===== config.mk =====
export PLATFORM = asap7
export DESIGN_NAME = ex_muldiv_unit_flat
export DESIGN_NICKNAME = d
export VERILOG_FILES = /design/src/rtl/muldiv_pkg.sv /design/src/rtl/muldiv_if.sv /design/src/rtl/muldiv_step.sv /design/src/rtl/ex_muldiv_unit.sv /design/src/flat_wrapper.sv
export SDC_FILE = /design/constraint.sdc
export NUM_CORES = 1
export LEC_CHECK = 0
export BUFFER_PORTS_ARGS = -buffer_cell BUFx2_ASAP7_75t_R
export CORE_MARGIN = 0.75
export CORE_UTILIZATION = 50
export CORNER = BC
export DETAILED_ROUTE_END_ITERATION = 10
export HOLD_SLACK_MARGIN = 15.0
export PLACE_DENSITY = 0.81
export SLEW_MARGIN = 20
export SYNTH_ARGS = -nofsm -noshare
export SYNTH_HDL_FRONTEND = slang
export SYNTH_HIERARCHICAL = 1
export SYNTH_MINIMUM_KEEP_SIZE = 0
export SYNTH_SLANG_ARGS = --single-unit

===== constraint.sdc =====
# times in ps, capacitances in fF
create_clock -name clock -period 550 [get_ports clock]
set_input_delay 82.5 -clock clock [delete_from_list [all_inputs] [get_ports clock]]
set_output_delay 82.5 -clock clock [all_outputs]
set_load 2 [all_outputs]

===== src/rtl/muldiv_pkg.sv =====
// Shared encodings for the EX-stage multiply/divide unit.
// Op codes, FSM states and the iteration count.
package muldiv_pkg;

  typedef enum logic [1:0] {
    MD_MULT  = 2'b00,
    MD_MULTU = 2'b01,
    MD_DIV   = 2'b10,
    MD_DIVU  = 2'b11
  } md_op_e;

  typedef enum logic [1:0] {
    ST_IDLE = 2'b00,
    ST_RUN  = 2'b01,
    ST_FIX  = 2'b10
  } md_state_e;

  localparam int MD_ITER = 32;

  function automatic logic md_is_signed(input logic [1:0] op);
    return (op == MD_MULT) || (op == MD_DIV);
  endfunction

endpackage


===== src/rtl/muldiv_if.sv =====
// ID/EX to muldiv bundle: op request, MT/MF controls, flush,
// and the unit's busy/stall/done status plus HI/LO values.
interface muldiv_if #(
  parameter int WIDTH = 32
);
  logic             start;
  logic [1:0]       op;
  logic [WIDTH-1:0] operand_a;
  logic [WIDTH-1:0] operand_b;
  logic             hi_we;
  logic             lo_we;
  logic             hilo_read;
  logic             flush;
  logic             busy;
  logic             stall_req;
  logic             done;
  logic [WIDTH-1:0] hi;
  logic [WIDTH-1:0] lo;

  modport master (
    output start, op, operand_a, operand_b,
    output hi_we, lo_we, hilo_read, flush,
    input  busy, stall_req, done, hi, lo
  );

  modport slave (
    input  start, op, operand_a, operand_b,
    input  hi_we, lo_we, hilo_read, flush,
    output busy, stall_req, done, hi, lo
  );
endinterface


===== src/rtl/muldiv_step.sv =====
// One radix-2 iteration: shift-add multiply or restoring divide.
// acc_i/acc_o = {upper, lower}; opnd_i = multiplicand or divisor.
module muldiv_step #(
  parameter int WIDTH = 32
) (
  input  logic [2*WIDTH-1:0] acc_i,
  input  logic [WIDTH-1:0]   opnd_i,
  input  logic               is_div_i,
  output logic [2*WIDTH-1:0] acc_o
);

  logic [WIDTH:0]   add_sum;
  logic [2*WIDTH:0] shl;
  logic             ge;
  logic [WIDTH-1:0] rem;

  always_comb begin
    add_sum = {1'b0, acc_i[2*WIDTH-1:WIDTH]}
            + {1'b0, opnd_i};
    shl     = {acc_i, 1'b0};
    // shifted remainder may carry into bit WIDTH;
    // the modular difference is exact when ge holds
    ge      = shl[2*WIDTH:WIDTH] >= {1'b0, opnd_i};
    rem     = shl[2*WIDTH-1:WIDTH] - opnd_i;
    acc_o   = '0;
    if (is_div_i) begin
      if (ge) begin
        acc_o = {rem, shl[WIDTH-1:1], 1'b1};
      end else begin
        acc_o = shl[2*WIDTH-1:0];
      end
    end else begin
      if (acc_i[0]) begin
        acc_o = {add_sum, acc_i[WIDTH-1:1]};
      end else begin
        acc_o = {1'b0, acc_i[2*WIDTH-1:1]};
      end
    end
  end

endmodule


===== src/rtl/ex_muldiv_unit.sv =====
// Iterative MULT/MULTU/DIV/DIVU unit with HI/LO, MTHI/MTLO and stall.
// Ports: clock, reset (sync, active-high), bus (muldiv_if.slave).
module ex_muldiv_unit
  import muldiv_pkg::*;
#(
  parameter int WIDTH = MD_ITER,
  parameter int CNT_W = 6
) (
  input  logic clock,
  input  logic reset,
  muldiv_if.slave bus
);

  md_state_e          state_q, state_d;
  md_op_e             op_q, op_d;
  logic               sa_q, sa_d;
  logic               neg_q, neg_d;
  logic               dz_q, dz_d;
  logic [CNT_W-1:0]   cnt_q, cnt_d;
  logic [2*WIDTH-1:0] acc_q, acc_d;
  logic [WIDTH-1:0]   opnd_q, opnd_d;
  logic [WIDTH-1:0]   hi_q, hi_d;
  logic [WIDTH-1:0]   lo_q, lo_d;
  logic               done_q, done_d;

  logic [2*WIDTH-1:0] acc_step;
  logic               sgn_in;
  logic               a_neg, b_neg;
  logic               div_in;
  logic               start_ok;
  logic [WIDTH-1:0]   abs_a, abs_b;
  logic [2*WIDTH-1:0] prod;
  logic [WIDTH-1:0]   quo, rmd;

  muldiv_step #(
    .WIDTH (WIDTH)
  ) u_step (
    .acc_i    (acc_q),
    .opnd_i   (opnd_q),
    .is_div_i (op_q[1]),
    .acc_o    (acc_step)
  );

  always_comb begin
    sgn_in   = md_is_signed(bus.op);
    div_in   = bus.op[1];
    a_neg    = sgn_in & bus.operand_a[WIDTH-1];
    b_neg    = sgn_in & bus.operand_b[WIDTH-1];
    abs_a    = a_neg ? -bus.operand_a : bus.operand_a;
    abs_b    = b_neg ? -bus.operand_b : bus.operand_b;
    start_ok = (state_q == ST_IDLE)
             & bus.start & ~bus.flush;
    prod     = neg_q ? -acc_q : acc_q;
    quo      = acc_q[WIDTH-1:0];
    rmd      = acc_q[2*WIDTH-1:WIDTH];
  end

  always_comb begin
    state_d = state_q;
    op_d    = op_q;
    sa_d    = sa_q;
    neg_d   = neg_q;
    dz_d    = dz_q;
    cnt_d   = cnt_q;
    acc_d   = acc_q;
    opnd_d  = opnd_q;
    hi_d    = hi_q;
    lo_d    = lo_q;
    done_d  = 1'b0;
    unique case (state_q)
      ST_IDLE: begin
        if (start_ok) begin
          op_d    = md_op_e'(bus.op);
          sa_d    = a_neg;
          neg_d   = a_neg ^ b_neg;
          dz_d    = div_in & (bus.operand_b == '0);
          cnt_d   = '0;
          // divide iterates on the dividend,
          // multiply on the multiplier
          acc_d   = div_in ? {{WIDTH{1'b0}}, abs_a}
                           : {{WIDTH{1'b0}}, abs_b};
          opnd_d  = div_in ? abs_b : abs_a;
          state_d = ST_RUN;
        end else begin
          if (bus.hi_we) hi_d = bus.operand_a;
          if (bus.lo_we) lo_d = bus.operand_a;
        end
      end
      ST_RUN: begin
        acc_d = acc_step;
        cnt_d = cnt_q + 1'b1;
        if (cnt_q == CNT_W'(WIDTH - 1)) begin
          state_d = ST_FIX;
        end
      end
      ST_FIX: begin
        unique case (op_q)
          MD_MULT, MD_MULTU: begin
            hi_d = prod[2*WIDTH-1:WIDTH];
            lo_d = prod[WIDTH-1:0];
          end
          MD_DIV, MD_DIVU: begin
            // remainder follows the dividend sign,
            // which also restores operand_a on /0
            hi_d = sa_q ? -rmd : rmd;
            lo_d = dz_q  ? '1
                 : neg_q ? -quo : quo;
          end
          default: ;
        endcase
        done_d  = 1'b1;
        state_d = ST_IDLE;
      end
      default: state_d = ST_IDLE;
    endcase
    if (bus.flush && state_q != ST_IDLE) begin
      state_d = ST_IDLE;
      done_d  = 1'b0;
      hi_d    = hi_q;
      lo_d    = lo_q;
    end
  end

  always_ff @(posedge clock) begin
    if (reset) begin
      state_q <= ST_IDLE;
      op_q    <= MD_MULT;
      sa_q    <= 1'b0;
      neg_q   <= 1'b0;
      dz_q    <= 1'b0;
      cnt_q   <= '0;
      acc_q   <= '0;
      opnd_q  <= '0;
      hi_q    <= '0;
      lo_q    <= '0;
      done_q  <= 1'b0;
    end else begin
      state_q <= state_d;
      op_q    <= op_d;
      sa_q    <= sa_d;
      neg_q   <= neg_d;
      dz_q    <= dz_d;
      cnt_q   <= cnt_d;
      acc_q   <= acc_d;
      opnd_q  <= opnd_d;
      hi_q    <= hi_d;
      lo_q    <= lo_d;
      done_q  <= done_d;
    end
  end

  assign bus.busy      = (state_q != ST_IDLE);
  assign bus.stall_req = bus.busy
                       & (bus.start | bus.hilo_read
                       | bus.hi_we | bus.lo_we);
  assign bus.done      = done_q;
  assign bus.hi        = hi_q;
  assign bus.lo        = lo_q;

endmodule


===== src/flat_wrapper.sv =====
// flat-port wrapper written by rule: the top's interface ports become plain ports
module ex_muldiv_unit_flat import muldiv_pkg::*;
#(
  parameter int WIDTH = MD_ITER,
  parameter int CNT_W = 6
)
  (clock, reset, bus_start, bus_op, bus_operand_a, bus_operand_b, bus_hi_we, bus_lo_we, bus_hilo_read, bus_flush, bus_busy, bus_stall_req, bus_done, bus_hi, bus_lo);
  muldiv_if #(.WIDTH(WIDTH)) bus_i ();
  input  logic clock;
  input  logic reset;
  input wire logic [$bits(bus_i.start)-1:0] bus_start;
  input wire logic [$bits(bus_i.op)-1:0] bus_op;
  input wire logic [$bits(bus_i.operand_a)-1:0] bus_operand_a;
  input wire logic [$bits(bus_i.operand_b)-1:0] bus_operand_b;
  input wire logic [$bits(bus_i.hi_we)-1:0] bus_hi_we;
  input wire logic [$bits(bus_i.lo_we)-1:0] bus_lo_we;
  input wire logic [$bits(bus_i.hilo_read)-1:0] bus_hilo_read;
  input wire logic [$bits(bus_i.flush)-1:0] bus_flush;
  output wire logic [$bits(bus_i.busy)-1:0] bus_busy;
  output wire logic [$bits(bus_i.stall_req)-1:0] bus_stall_req;
  output wire logic [$bits(bus_i.done)-1:0] bus_done;
  output wire logic [$bits(bus_i.hi)-1:0] bus_hi;
  output wire logic [$bits(bus_i.lo)-1:0] bus_lo;
  assign bus_i.start = bus_start;
  assign bus_i.op = bus_op;
  assign bus_i.operand_a = bus_operand_a;
  assign bus_i.operand_b = bus_operand_b;
  assign bus_i.hi_we = bus_hi_we;
  assign bus_i.lo_we = bus_lo_we;
  assign bus_i.hilo_read = bus_hilo_read;
  assign bus_i.flush = bus_flush;
  assign bus_busy = bus_i.busy;
  assign bus_stall_req = bus_i.stall_req;
  assign bus_done = bus_i.done;
  assign bus_hi = bus_i.hi;
  assign bus_lo = bus_i.lo;
  ex_muldiv_unit #(.WIDTH(WIDTH), .CNT_W(CNT_W)) u_core (.clock(clock), .reset(reset), .bus(bus_i));
endmodule

==> summary.txt, run 1 <==
Place
  – Post-DP HPWL: between 6000 and 7000 µm
  – Placed Cells: 2666
  – GP Congestion: 0.686
  – IO Port Bufs: ~140

Floorplan
  – Die width: approximately 26 µm
  – Core area: a little under 600 µm²
  – Die H: 25.7 µm
  – Initial Util: 50.6%
  – Die ar.: 663 µm²
  – I/O pins: 140
  – Rows: 89

Detailed routing
  – TritonRoute pass-1 iters: 5
  – Via count: ~25000
  – M2 Wirelength: around 2700 µm
  – Wirelength, routed: 8500 µm
  – 1st-iter DRT viols: 747
  – Post-DRT Antenna Nets: 0
  – Via-to-Cell Ratio: 9.39
  – M4 wire length: ~1600 µm
  – WL/cell: 3.15 µm
  – M3 routed wirelength: just under 4000 µm
  – Post-route DRC violation count: 0

Clocking
  – Clock-pin slew on the worst setup and hold paths: 11 ps
  – CTS buffer count: 17
  – Skew-Pair Late Insertion Delay: between 60 and 70 ps
  – Post-CTS Setup Repair Bufs: 0
  – Clock root cell: BUFx8
  – H-tree Lvls: 4
  – Cts repair resizes: 0
  – Sink Count: 173
  – # hold bufs at CTS: 0
  – CTS tree: built
  – Clock Tree Buf Depth: 2

Synth
  – Largest cells by area after synthesis: DFFHQNx1 17%, XNOR2x2 10%, AND2x2 8.0%, AO21x1 6.5%, BUFx2 4.3%
  – Synth async-reset ratio: 0%
  – Seq/Total Area, Yosys: 17.2%
  – Mapped Area: 294 µm²
  – Post-Synthesis Cells: roughly 2500
  – Cell variety after synth: 48
  – Mean cell area of the mapped netlist: 0.116 µm²
  – Cell taking the most area after synthesis: DFFHQNx1
  – #FFs+latches synth: roughly 170
  – Synth warnings: 34
  – Top_reg_cell synth: DFFHQNx1
  – Post-synth top area share: 17.2%
  – Syn_nets: 2608

Worst setup path
  – Worst path cell trace: INVx1 > XNOR2x2 > AND2x2 > OR3x1 > OA211x2 > AO21x1 > AOI22x1 > OAI21x1 > NAND2x1 > XNOR2x2 > OA21x2 > AO32x1 > AND2x2
  – CP Launch Type: flop
  – Setup crit end kind: flop
  – Crit-path max FO: 26
  – CP max-delay cell: OAI21x1
  – CP Data Required Time: 605 ps
  – Crit-path max cell delay: 56 ps
  – Crit Path Class: flop to flop
  – Worst EP arrival: between 400 and 500 ps

Cells and area
  – Fin util: a little over half
  – Non-Filler Instances: 2698
  – Commonest non-fill, non-tap cell in the layout: AND2x2
  – Nets@finish: 2583
  – Synthesis-to-finish area growth: 3.31%
  – Fillers: approximately 2800
  – Ant diodes: 0
  – Fraction of layout cells with a size suffix above 1: 42.7%
  – Most frequent cells in the layout: 268 x AND2x2, 263 x INVx1, 220 x AO21x1

GRT
  – Pin count of the biggest net entering global routing: 77
  – Gr ovfl total: 0
  – Gr usage total: between 10% and 20%
  – Vias in the first global route: between 20000 and 25000
  – First-pass GRT wire length: 12300 µm

Flow run
  – Maxcap violations: 0

STA
  – Fin. max-slew vios: 0
  – Setup TNS: 0 ps
  – Worst-margin pin slew: roughly 210 ps
  – Slew Limit Headroom: around a third
  – Final hold vios: 0
  – # setup viols final: 0
  – RSZ-0062 raised after global routing: false
  – Layout Skew: 6.68 ps
  – Fmax: between 2000 and 2500 MHz
  – Final period util: 79.2%
  – Final worst path period need: 436 ps

Run status
  – Status: completed

Power and ir drop
  – Leak: between 0.2 and 0.25 µW
  – PwrDens: 5880 mW/mm²
  – Pwr Total: roughly 1800 µW
  – Maximum vdd drop: ~3400 µV

Min path
  – Worst min path class: flop to flop
==> cell type report <==
| class | count | area (µm²) | share of cell area [%] |
|---|---|---|---|
| Sequential cell | 173 | 50.4 | 16.6 |
| Multi-Input combinational cell | 1892 | 216 | 71.1 |
| Clock buffer | 20 | 6.05 | 1.99 |
| Inverter | 266 | 11.7 | 3.85 |
| Timing Repair Buffer | 158 | 12.3 | 4.05 |
| Clock inverter | 11 | 2.03 | 0.667 |
| Tap cell | 178 | 5.19 | 1.71 |
==> metrics by stage <==
step                worst slack, ps  cell area, µm²  hold slack, ps
finish                          114             304            40.5
global route                    107             304            42.0
CTS                             123             303            41.2
detailed placement              123             295            40.9
global placement                129             295            40.4
floorplan                       181             294            39.0
==> worst max-delay path: cells and delay by family, from the launching register on <==
kind | cells | cell delay [ps]
xor+xnor | 2 | 67
compound gates | 6 | 169
simple gates | 4 | 82
flops | 1 | 54
buf+inv | 1 | 49
==> synth_stat cells, types with 19 or more instances <==
cell / number
AO21x1: 220
OR4x1: 39
NAND2x1: 94
AND2x2: 268
AND5x1: 19
OR2x2: 48
OA21x2: 121
AO31x2: 20
DFFHQNx1: 173
OA31x2: 20
OR3x1: 74
BUFx2: 174
NOR2x1: 52
AND4x1: 90
XNOR2x1: 19
OAI21x1: 44
AO32x1: 73
AOI211x1: 30
OA211x2: 74
MAJx2: 48
INVx1: 266
AO221x1: 37
XNOR2x2: 183
AND3x1: 111
AOI21x1: 50
XOR2x2: 52
==> state kept, by name, summed over array words and instances, names as in the netlist <==
signal	count
u_core/neg_q	1
u_core/sa_q	1
u_core/dz_q	1
u_core/cnt_q	6
u_core/opnd_q	32
u_core/bus.hi	32
u_core/op_q	1
u_core/acc_q	64
u_core/state_q	2
u_core/bus.done	1
u_core/bus.lo	32
==> path summary, 6_finish.rpt <==
kind,from,to,cells past startpoint,slack [ps]
max,u_core/acc_q[35]$_SDFFE_PP0P_,u_core/acc_q[55]$_SDFFE_PP0P_,13,114
min,u_core/cnt_q[5]$_SDFFE_PP0P_,u_core/state_q[1]$_SDFFE_PP0P_,1,40
max reg2reg,u_core/acc_q[35]$_SDFFE_PP0P_,u_core/acc_q[55]$_SDFFE_PP0P_,13,114
min reg2reg,u_core/cnt_q[5]$_SDFFE_PP0P_,u_core/state_q[1]$_SDFFE_PP0P_,1,40
==> power breakdown <==
group	switching [µW]	total, µW	internal (µW)
Combinational	353	677	324
Sequential	27.1	540	513
Clock	235	568	333
Total	614	1780	1170
==> per-layer routing <==
metal | global-route usage, % | share of wire [%] | vias up
M1 | - | - | 8935
M2 | 34.1 | 31 | 13281
M3 | 28.7 | 46 | 2856
M4 | 6.06 | 19 | 265
M5 | 3.26 | 3.3 | 8
M6 | 0 | 0.047 | 0
M7 | 0 | 0 | -
==> cell families (layout without fill, tap and decap cells) <==
group	count (synthesis)	after routing	synth area share, %
compound gates	763	763	31.3
xor+xnor	254	254	14.0
fa+ha+maj	50	50	2.28
buf+inv	468	455	9.35
flops	173	173	17.2
simple gates	825	825	26.0
Power figures use the tool's default switching activity.
==> run 2: changes to the inputs <==
--- a/config.mk
+++ b/config.mk
@@ -11,7 +11,7 @@
 export CORNER = BC
 export DETAILED_ROUTE_END_ITERATION = 10
 export HOLD_SLACK_MARGIN = 15.0
-export PLACE_DENSITY = 0.81
+export PLACE_DENSITY = 0.83
 export SLEW_MARGIN = 20
 export SYNTH_ARGS = -nofsm -noshare
 export SYNTH_HDL_FRONTEND = slang
==> constraint.sdc (replaced) <==
# times in ps, capacitances in fF
create_clock -name clock -period 370 [get_ports clock]
set_input_delay 55.5 -clock clock [delete_from_list [all_inputs] [get_ports clock]]
set_output_delay 55.5 -clock clock [all_outputs]
set_load 2 [all_outputs]
==> run 2 against run 1 <==
Non-clock buffer count grew 122. Fmax rose by 20%. Sequential power increased by 48%. Via count increased by 3.4%. Wire length up 4.6%. First-iteration DRC count grew 12%. Global-route usage grew 0.76 points. Final area up 3.2%. Register-to-register slack got worse by 110 ps. Setup slack lost 110 ps. Core utilization rose by 1.7 points. Critical path type unchanged.
==> summary.txt, run 2 (synthesis results as in run 1) <==
Run status
  – Status: completed (unchanged)

Worst setup path
  – Crit-path max FO: 6 (was 26)
  – CP Launch Type: flop (unchanged)
  – CP Data Required Time: 426 ps (was 605 ps)
  – Setup crit end kind: flop (unchanged)
  – Crit Path Class: flop to flop (unchanged)
  – Worst EP arrival: 419 ps (was 491 ps)

Cells and area
  – Commonest non-fill, non-tap cell in the layout: AND2x2 (unchanged)
  – Most frequent cells in the layout: 268 x AND2x2, 260 x INVx1, 220 x AO21x1 (was 268 x AND2x2, 263 x INVx1, 220 x AO21x1)
  – Most flops, register: u_core/acc_q (unchanged)
  – Fraction of layout cells with a size suffix above 1: 45.5% (was 42.7%)
  – Synthesis-to-finish area growth: 6.66% (was 3.31%)
  – Nets@finish: 2705 (was 2583)
  – Largest register FFs: 64 (unchanged)
  – Fin util: 53.9% (was 52.2%)
  – Fin area: 314 µm² (was 304 µm²)
  – Ant diodes: 0 (unchanged)

Detailed routing
  – Via count: 26218 (was 25345)
  – 1st-iter DRT viols: 834 (was 747)
  – TritonRoute pass-1 iters: 5 (unchanged)
  – Via-to-Cell Ratio: 9.30 (was 9.39)
  – Post-route DRC violation count: 0 (unchanged)
  – WL/cell: 3.15 µm (about the same)
  – Post-DRT Antenna Nets: 0 (unchanged)
  – Wirelength, routed: 8890 µm (was 8500 µm)

STA
  – Setup TNS: 0 ps (unchanged)
  – RSZ-0062 raised after global routing: false (unchanged)
  – Final hold vios: 0 (unchanged)
  – Final period util: 98.1% (was 79.2%)
  – Fmax: 2760 MHz (was 2290 MHz)
  – Layout Skew: 8.48 ps (was 6.68 ps)
  – # setup viols final: 0 (unchanged)
  – Worst-margin pin slew: 216 ps (was 211 ps)
  – Slew Limit Headroom: 32.4% (was 34.0%)
  – Fin. max-slew vios: 0 (unchanged)
  – Final worst path period need: 363 ps (was 436 ps)

Floorplan
  – Die ar.: 663 µm² (unchanged)
  – Initial Util: 50.6% (unchanged)
  – Die H: 25.7 µm (unchanged)
  – Rows: 89 (unchanged)
  – I/O pins: 140 (unchanged)
  – Core area: 581 µm² (unchanged)
  – Die width: 25.7 µm (unchanged)

Clocking
  – CTS buffer count: 17 (unchanged)
  – Clock-pin slew on the worst setup and hold paths: 11 ps (about the same)
  – Sink Count: 173 (unchanged)
  – Skew-Pair Late Insertion Delay: 65 ps (was 63 ps)
  – Clock Tree Buf Depth: 2 (unchanged)
  – H-tree Lvls: 4 (unchanged)
  – Clock root cell: BUFx8 (unchanged)
  – CTS tree: built (unchanged)

Place
  – Placed Area: 306 µm² (was 295 µm²)
  – IO Port Bufs: 139 (unchanged)
  – Post-DP HPWL: 6940 µm (was 6610 µm)
  – GP Congestion: 0.679 (was 0.686)

Power and ir drop
  – Leak: 0.236 µW (was 0.222 µW)
  – Maximum vdd drop: 5290 µV (was 3430 µV)
  – Pwr Total: 2680 µW (was 1780 µW)
  – PwrDens: 8550 mW/mm² (was 5880 mW/mm²)

GRT
  – Pin count of the biggest net entering global routing: 77 (unchanged)
  – Gr ovfl total: 0 (unchanged)
  – Vias in the first global route: 22616 (was 21281)
  – First-pass GRT wire length: 13000 µm (was 12300 µm)
  – Gr usage total: 15.6% (was 14.8%)

Min path
  – Worst min path class: input pin to flop (was flop to flop)

Flow run
  – Maxcap violations: 0 (unchanged)
==> run 2: where the power goes <==
part	switching (µW)	internal, µW	total [µW]
clock network	325	512	837
logic	540	504	1040
registers	36.5	762	799
total	902	1780	2680
==> run 2: path summary, 6_finish.rpt <==
| check | start | to | slack, ps | cells past startpoint |
|---|---|---|---|---|
| setup / recovery | u_core/acc_q[32]$_SDFFE_PP0P_ | u_core/acc_q[63]$_SDFFE_PP0P_ | 7 | 15 |
| hold / removal | bus_operand_b[30] | u_core/dz_q$_SDFFE_PP0P_ | 25 | 4 |
| setup reg to reg | u_core/acc_q[32]$_SDFFE_PP0P_ | u_core/acc_q[63]$_SDFFE_PP0P_ | 7 | 15 |
| hold reg to reg | u_core/opnd_q[2]$_SDFFE_PP0P_ | u_core/opnd_q[2]$_SDFFE_PP0P_ | 41 | 1 |
==> run 2: final cells by class <==
cell class                 count  area, µm²
clock buffer                  23       6.47
clock inverter                 7      0.627
fill                        2717        268
inverter                     266       11.7
multi-input combinational   1892        216
sequential                   173       50.4
tap                          178       5.19
timing repair buffer         280       23.1
==> run 2: layer usage <==
layer | share of wire [%] | track usage [%] | vias up | wire, µm
M7 | 0 | 0 | - | 0
M2 | 29 | 34.0 | 13646 | 2620
M1 | - | - | 9175 | -
M6 | 0.24 | 0 | 0 | 21
M3 | 47 | 30.9 | 2992 | 4190
M5 | 3.6 | 3.51 | 21 | 319
M4 | 20 | 7.31 | 384 | 1740
==> run 2: critical path: stages, from the launching register on <==
cell and delay [ps]:
DFFHQNx1 40, INVx1 11, AND2x2 19, FAx1 21, INVx1 11, MAJx2 22, OA211x2 27, OA211x2 32
AO21x2 26, AO221x2 32, AO21x1 18, AND4x1 12, OA211x2 21, OR3x1 21, AO32x1 23, AND2x2 14
==> run 2: repair_timing <==
item,CTS,global route
resized for setup,0,3
setup endpoints to repair,0,5
hold buffers,2,0
setup buffers,0,1
hold endpoints to repair,2,0
==> run 2: stage by stage <==
step,hold slack (ps),setup slack [ps],cells
3_5_place_dp,40.0,8.21,2786
3_3_place_gp,40.4,13.5,2785
5_1_grt,21.1,0.874,2819
6_report,24.9,7.15,2819
4_1_cts,21.5,3.40,2818
2_1_floorplan,39.0,1.33,2533
==> run 3: changes to the inputs <==
--- a/config.mk
+++ b/config.mk
@@ -15,6 +15,4 @@
 export SLEW_MARGIN = 20
 export SYNTH_ARGS = -nofsm -noshare
 export SYNTH_HDL_FRONTEND = slang
-export SYNTH_HIERARCHICAL = 1
-export SYNTH_MINIMUM_KEEP_SIZE = 0
 export SYNTH_SLANG_ARGS = --single-unit
==> constraint.sdc (replaced) <==
# times in ps, capacitances in fF
create_clock -name clock -period 370 [get_ports clock]
set_input_delay 55.5 -clock clock [delete_from_list [all_inputs] [get_ports clock]]
set_output_delay 55.5 -clock clock [all_outputs]
set_load 10 [all_outputs]
==> run 3 against run 2 <==
Sequential power grew 4.3%. Clock power up 2%. Cell count shrank 7.4%. Non-clock buffer count shrank 5. Core utilization rose by 0.15 points. Fmax rose by 0.59%.
==> summary.txt, run 3 <==
Worst setup path
  – Worst path cell trace: INVx1 > OA211x2 > AOI211x1 > AO21x1 > AND4x1 > OA31x2 > OA31x2 > BUFx3 > NOR2x1 > OR4x1 > AND4x1 > OAI22x1 (was INVx1 > AND2x2 > FAx1 > INVx1 > MAJx2 > OA211x2 > OA211x2 > AO21x2 > AO221x2 > AO21x1 > AND4x1 > OA211x2 > OR3x1 > AO32x1 > AND2x2)
  – CP Buf/Inv Count: 2 (unchanged)
  – Worst EP arrival: 407 ps (was 419 ps)
  – Crit-path max cell delay: 55 ps (was 40 ps)
  – Crit-path max FO: 18 (was 6)
  – CP Launch Type: flop (unchanged)
  – Crit Path Class: flop to flop (unchanged)
  – CP max-delay cell: DFFHQNx1 (unchanged)
  – CP Data Required Time: 417 ps (was 426 ps)
  – CP delay by family, top: compound AO/OA/AOI/OAI gates (unchanged)
  – Setup crit end kind: flop (unchanged)

Run status
  – Status: completed (unchanged)

Synth
  – Post-Synthesis Cells: 2327 (was 2533)
  – Cell taking the most area after synthesis: DFFHQNx1 (unchanged)
  – Syn_nets: 2402 (was 2608)
  – Xor and xnor area share after synthesis: 15.5% (was 14.0%)
  – Adder-cell area share of the yosys netlist: 2.91% (was 2.28%)
  – Combinational family with the most area after synthesis: compound AO/OA/AOI/OAI gates (unchanged)
  – Cell variety after synth: 40 (was 48)
  – Synth async-reset ratio: 0% (unchanged)
  – Seq/Total Area, Yosys: 18.6% (was 17.2%)
  – Simple-Gate Fraction of Synth Area: 23.9% (was 26.0%)
  – Mean cell area of the mapped netlist: 0.117 µm² (was 0.116 µm²)
  – Largest cells by area after synthesis: DFFHQNx1 19%, XNOR2x2 12%, OA21x2 6.9%, OA211x2 6.9%, AO21x1 6.3% (was DFFHQNx1 17%, XNOR2x2 10%, AND2x2 8.0%, AO21x1 6.5%, BUFx2 4.3%)
  – Compound-Gate Fraction of Synth Area: 31.0% (was 31.3%)
  – Most common cell in the netlist: XNOR2x2 (was AND2x2)
  – Top_reg_cell synth: DFFHQNx1 (unchanged)
  – Mapped Area: 271 µm² (was 294 µm²)
  – Synth cell count leaders: 198 x XNOR2x2, 196 x AO21x1, 196 x BUFx2 (was 268 x AND2x2, 266 x INVx1, 220 x AO21x1)
  – Synth warnings: 1 (was 34)
  – Post-synth top area share: 18.6% (was 17.2%)
  – #FFs+latches synth: 173 (unchanged)

Cells and area
  – Nets@finish: 2499 (was 2705)
  – Synthesis-to-finish area growth: 7.64% (was 6.66%)
  – Fraction of layout cells with a size suffix above 1: 51.4% (was 45.5%)
  – Fin util: 54.1% (was 53.9%)
  – Largest register FFs: 64 (unchanged)
  – Commonest non-fill, non-tap cell in the layout: XNOR2x2 (was AND2x2)
  – Most flops, register: u_core.acc_q (was u_core/acc_q)
  – Most frequent cells in the layout: 198 x XNOR2x2, 196 x AO21x1, 184 x OA21x2 (was 268 x AND2x2, 260 x INVx1, 220 x AO21x1)
  – Ant diodes: 0 (unchanged)
  – Fillers: 2596 (was 2717)
  – Non-Filler Instances: 2609 (was 2819)

Place
  – Post-DP HPWL: 6120 µm (was 6940 µm)
  – IO Port Bufs: 139 (unchanged)
  – Placed Cells: 2577 (was 2786)
  – GP Congestion: 0.633 (was 0.679)
  – Placement Setup Slack: -11.7 ps (was 8.21 ps)

GRT
  – First-pass GRT wire length: 11500 µm (was 13000 µm)
  – Vias in the first global route: 20342 (was 22616)
  – Gr usage total: 15.0% (was 15.6%)
  – Pin count of the biggest net entering global routing: 101 (was 77)
  – Gr ovfl total: 0 (unchanged)

Clocking
  – CTS buffer count: 17 (unchanged)
  – Skew-Pair Late Insertion Delay: 63 ps (was 65 ps)
  – Clock Tree Buf Depth: 2 (unchanged)
  – Post-CTS Setup Repair Bufs: 0 (unchanged)
  – Clock root cell: BUFx8 (unchanged)
  – Sink Count: 173 (unchanged)
  – # hold bufs at CTS: 0 (was 2)
  – Cts repair resizes: 0 (unchanged)
  – Clock-pin slew on the worst setup and hold paths: 11 ps (about the same)
  – CTS tree: built (unchanged)
  – H-tree Lvls: 4 (unchanged)

STA
  – # setup viols final: 0 (unchanged)
  – Fin. max-slew vios: 0 (unchanged)
  – Fmax: 2770 MHz (was 2760 MHz)
  – Worst Setup Slack, final: 9.27 ps (was 7.15 ps)
  – Worst-margin pin slew: 230 ps (was 216 ps)
  – Layout Skew: 6.16 ps (was 8.48 ps)
  – RSZ-0062 raised after global routing: false (unchanged)
  – WHS: 28.0 ps (was 24.9 ps)
  – Final hold vios: 0 (unchanged)
  – Final period util: 97.5% (was 98.1%)
  – Slew Limit Headroom: 28.0% (was 32.4%)
  – Final worst path period need: 361 ps (was 363 ps)

Detailed routing
  – M4 wire length: 1490 µm (was 1740 µm)
  – Post-route DRC violation count: 0 (unchanged)
  – 1st-iter DRT viols: 737 (was 834)
  – Via-to-Cell Ratio: 9.04 (was 9.30)
  – WL/cell: 3.01 µm (was 3.15 µm)
  – Wirelength, routed: 7840 µm (was 8890 µm)
  – Via count: 23586 (was 26218)
  – M3 routed wirelength: 3660 µm (was 4190 µm)
  – M2 Wirelength: 2420 µm (was 2620 µm)
  – TritonRoute pass-1 iters: 4 (was 5)
  – Post-DRT Antenna Nets: 0 (unchanged)

Power and ir drop
  – Maximum vdd drop: 5990 µV (was 5290 µV)
  – Pwr Total: 2900 µW (was 2680 µW)
  – PwrDens: 9920 mW/mm² (was 8550 mW/mm²)
  – Leak: 0.222 µW (was 0.236 µW)

Floorplan
  – I/O pins: 140 (unchanged)
  – Core area: 540 µm² (was 581 µm²)
  – Initial Util: 50.2% (was 50.6%)
  – Die ar.: 615 µm² (was 663 µm²)
  – Die width: 24.8 µm (was 25.7 µm)
  – Die H: 24.8 µm (was 25.7 µm)
  – Rows: 86 (was 89)

Flow run
  – Maxcap violations: 0 (unchanged)

Min path
  – Worst min path class: input pin to flop (unchanged)
run 3: cell types whose count changed in the layout (fill, tap and decap cells not counted), moves of 39 or more:
cell / previous run / this run
AND2x2: 268 / 160
AND4x1: 90 / 39
AO32x1: 73 / 34
INVx1: 260 / 173
NAND2x1: 94 / 143
OA211x2: 74 / 160
OA21x2: 121 / 184
run 3: where the power goes:
group	internal (µW)	leakage [µW]	total (µW)	switching [µW]
Clock	496	0.00707	852	356
Sequential	777	0.0282	833	56.6
Combinational	601	0.187	1210	613
run 3: tightest hold or removal path, cell delays in order:
cell and delay [ps]:
BUFx2 19, AOI21x1 15, AOI21x1 8
run 3: path summary, 6_finish.rpt:
check,startpoint,slack [ps],to,cells after the start
max reg2reg,u_core.opnd_q[1]$_SDFFE_PP0P_,9,u_core.acc_q[61]$_SDFFE_PP0P_,12
min,bus_operand_a[12],28,u_core.bus.hi[12]$_SDFFE_PP0P_,3
min reg2reg,u_core.bus.hi[2]$_SDFFE_PP0P_,41,u_core.bus.hi[2]$_SDFFE_PP0P_,1
max,u_core.opnd_q[1]$_SDFFE_PP0P_,9,u_core.acc_q[61]$_SDFFE_PP0P_,12
run 3: through the flow:
step | setup TNS, ps | instance area (µm²)
3_5_place_dp | -14.3 | 285
3_3_place_gp | -13.4 | 285
2_1_floorplan | -1.86 | 271
6_report | 0 | 292
4_1_cts | 0 | 292
5_1_grt | 0 | 292
run 3: area by class of cell:
type / count / area, µm² / area share (%)
clock buffer: 22 / 6.17 / 2.11
clock inverter: 10 / 1.52 / 0.519
inverter: 175 / 7.68 / 2.63
multi-input combinational: 1782 / 199 / 68.1
sequential: 173 / 50.5 / 17.3
tap: 172 / 5.02 / 1.72
timing repair buffer: 275 / 22.4 / 7.66
run 3: cell families after synthesis:
| kind of cell | count (synthesis) |
|---|---|
| and+or+nand+nor | 714 |
| xor gates and xnor gates | 263 |
| DFF | 173 |
| AOI/OAI and AO/OA | 746 |
| adders and majority gates | 59 |
| buffers and inverters | 372 |
run 3: per-layer routing:
layer	part of all wire, %	vias up	GRT usage (%)
M6	0.37	2	0
M2	31	12534	34.3
M7	0.013	-	0
M1	-	8395	-
M3	47	2351	29.2
M5	3.0	22	3.17
M4	19	282	6.42
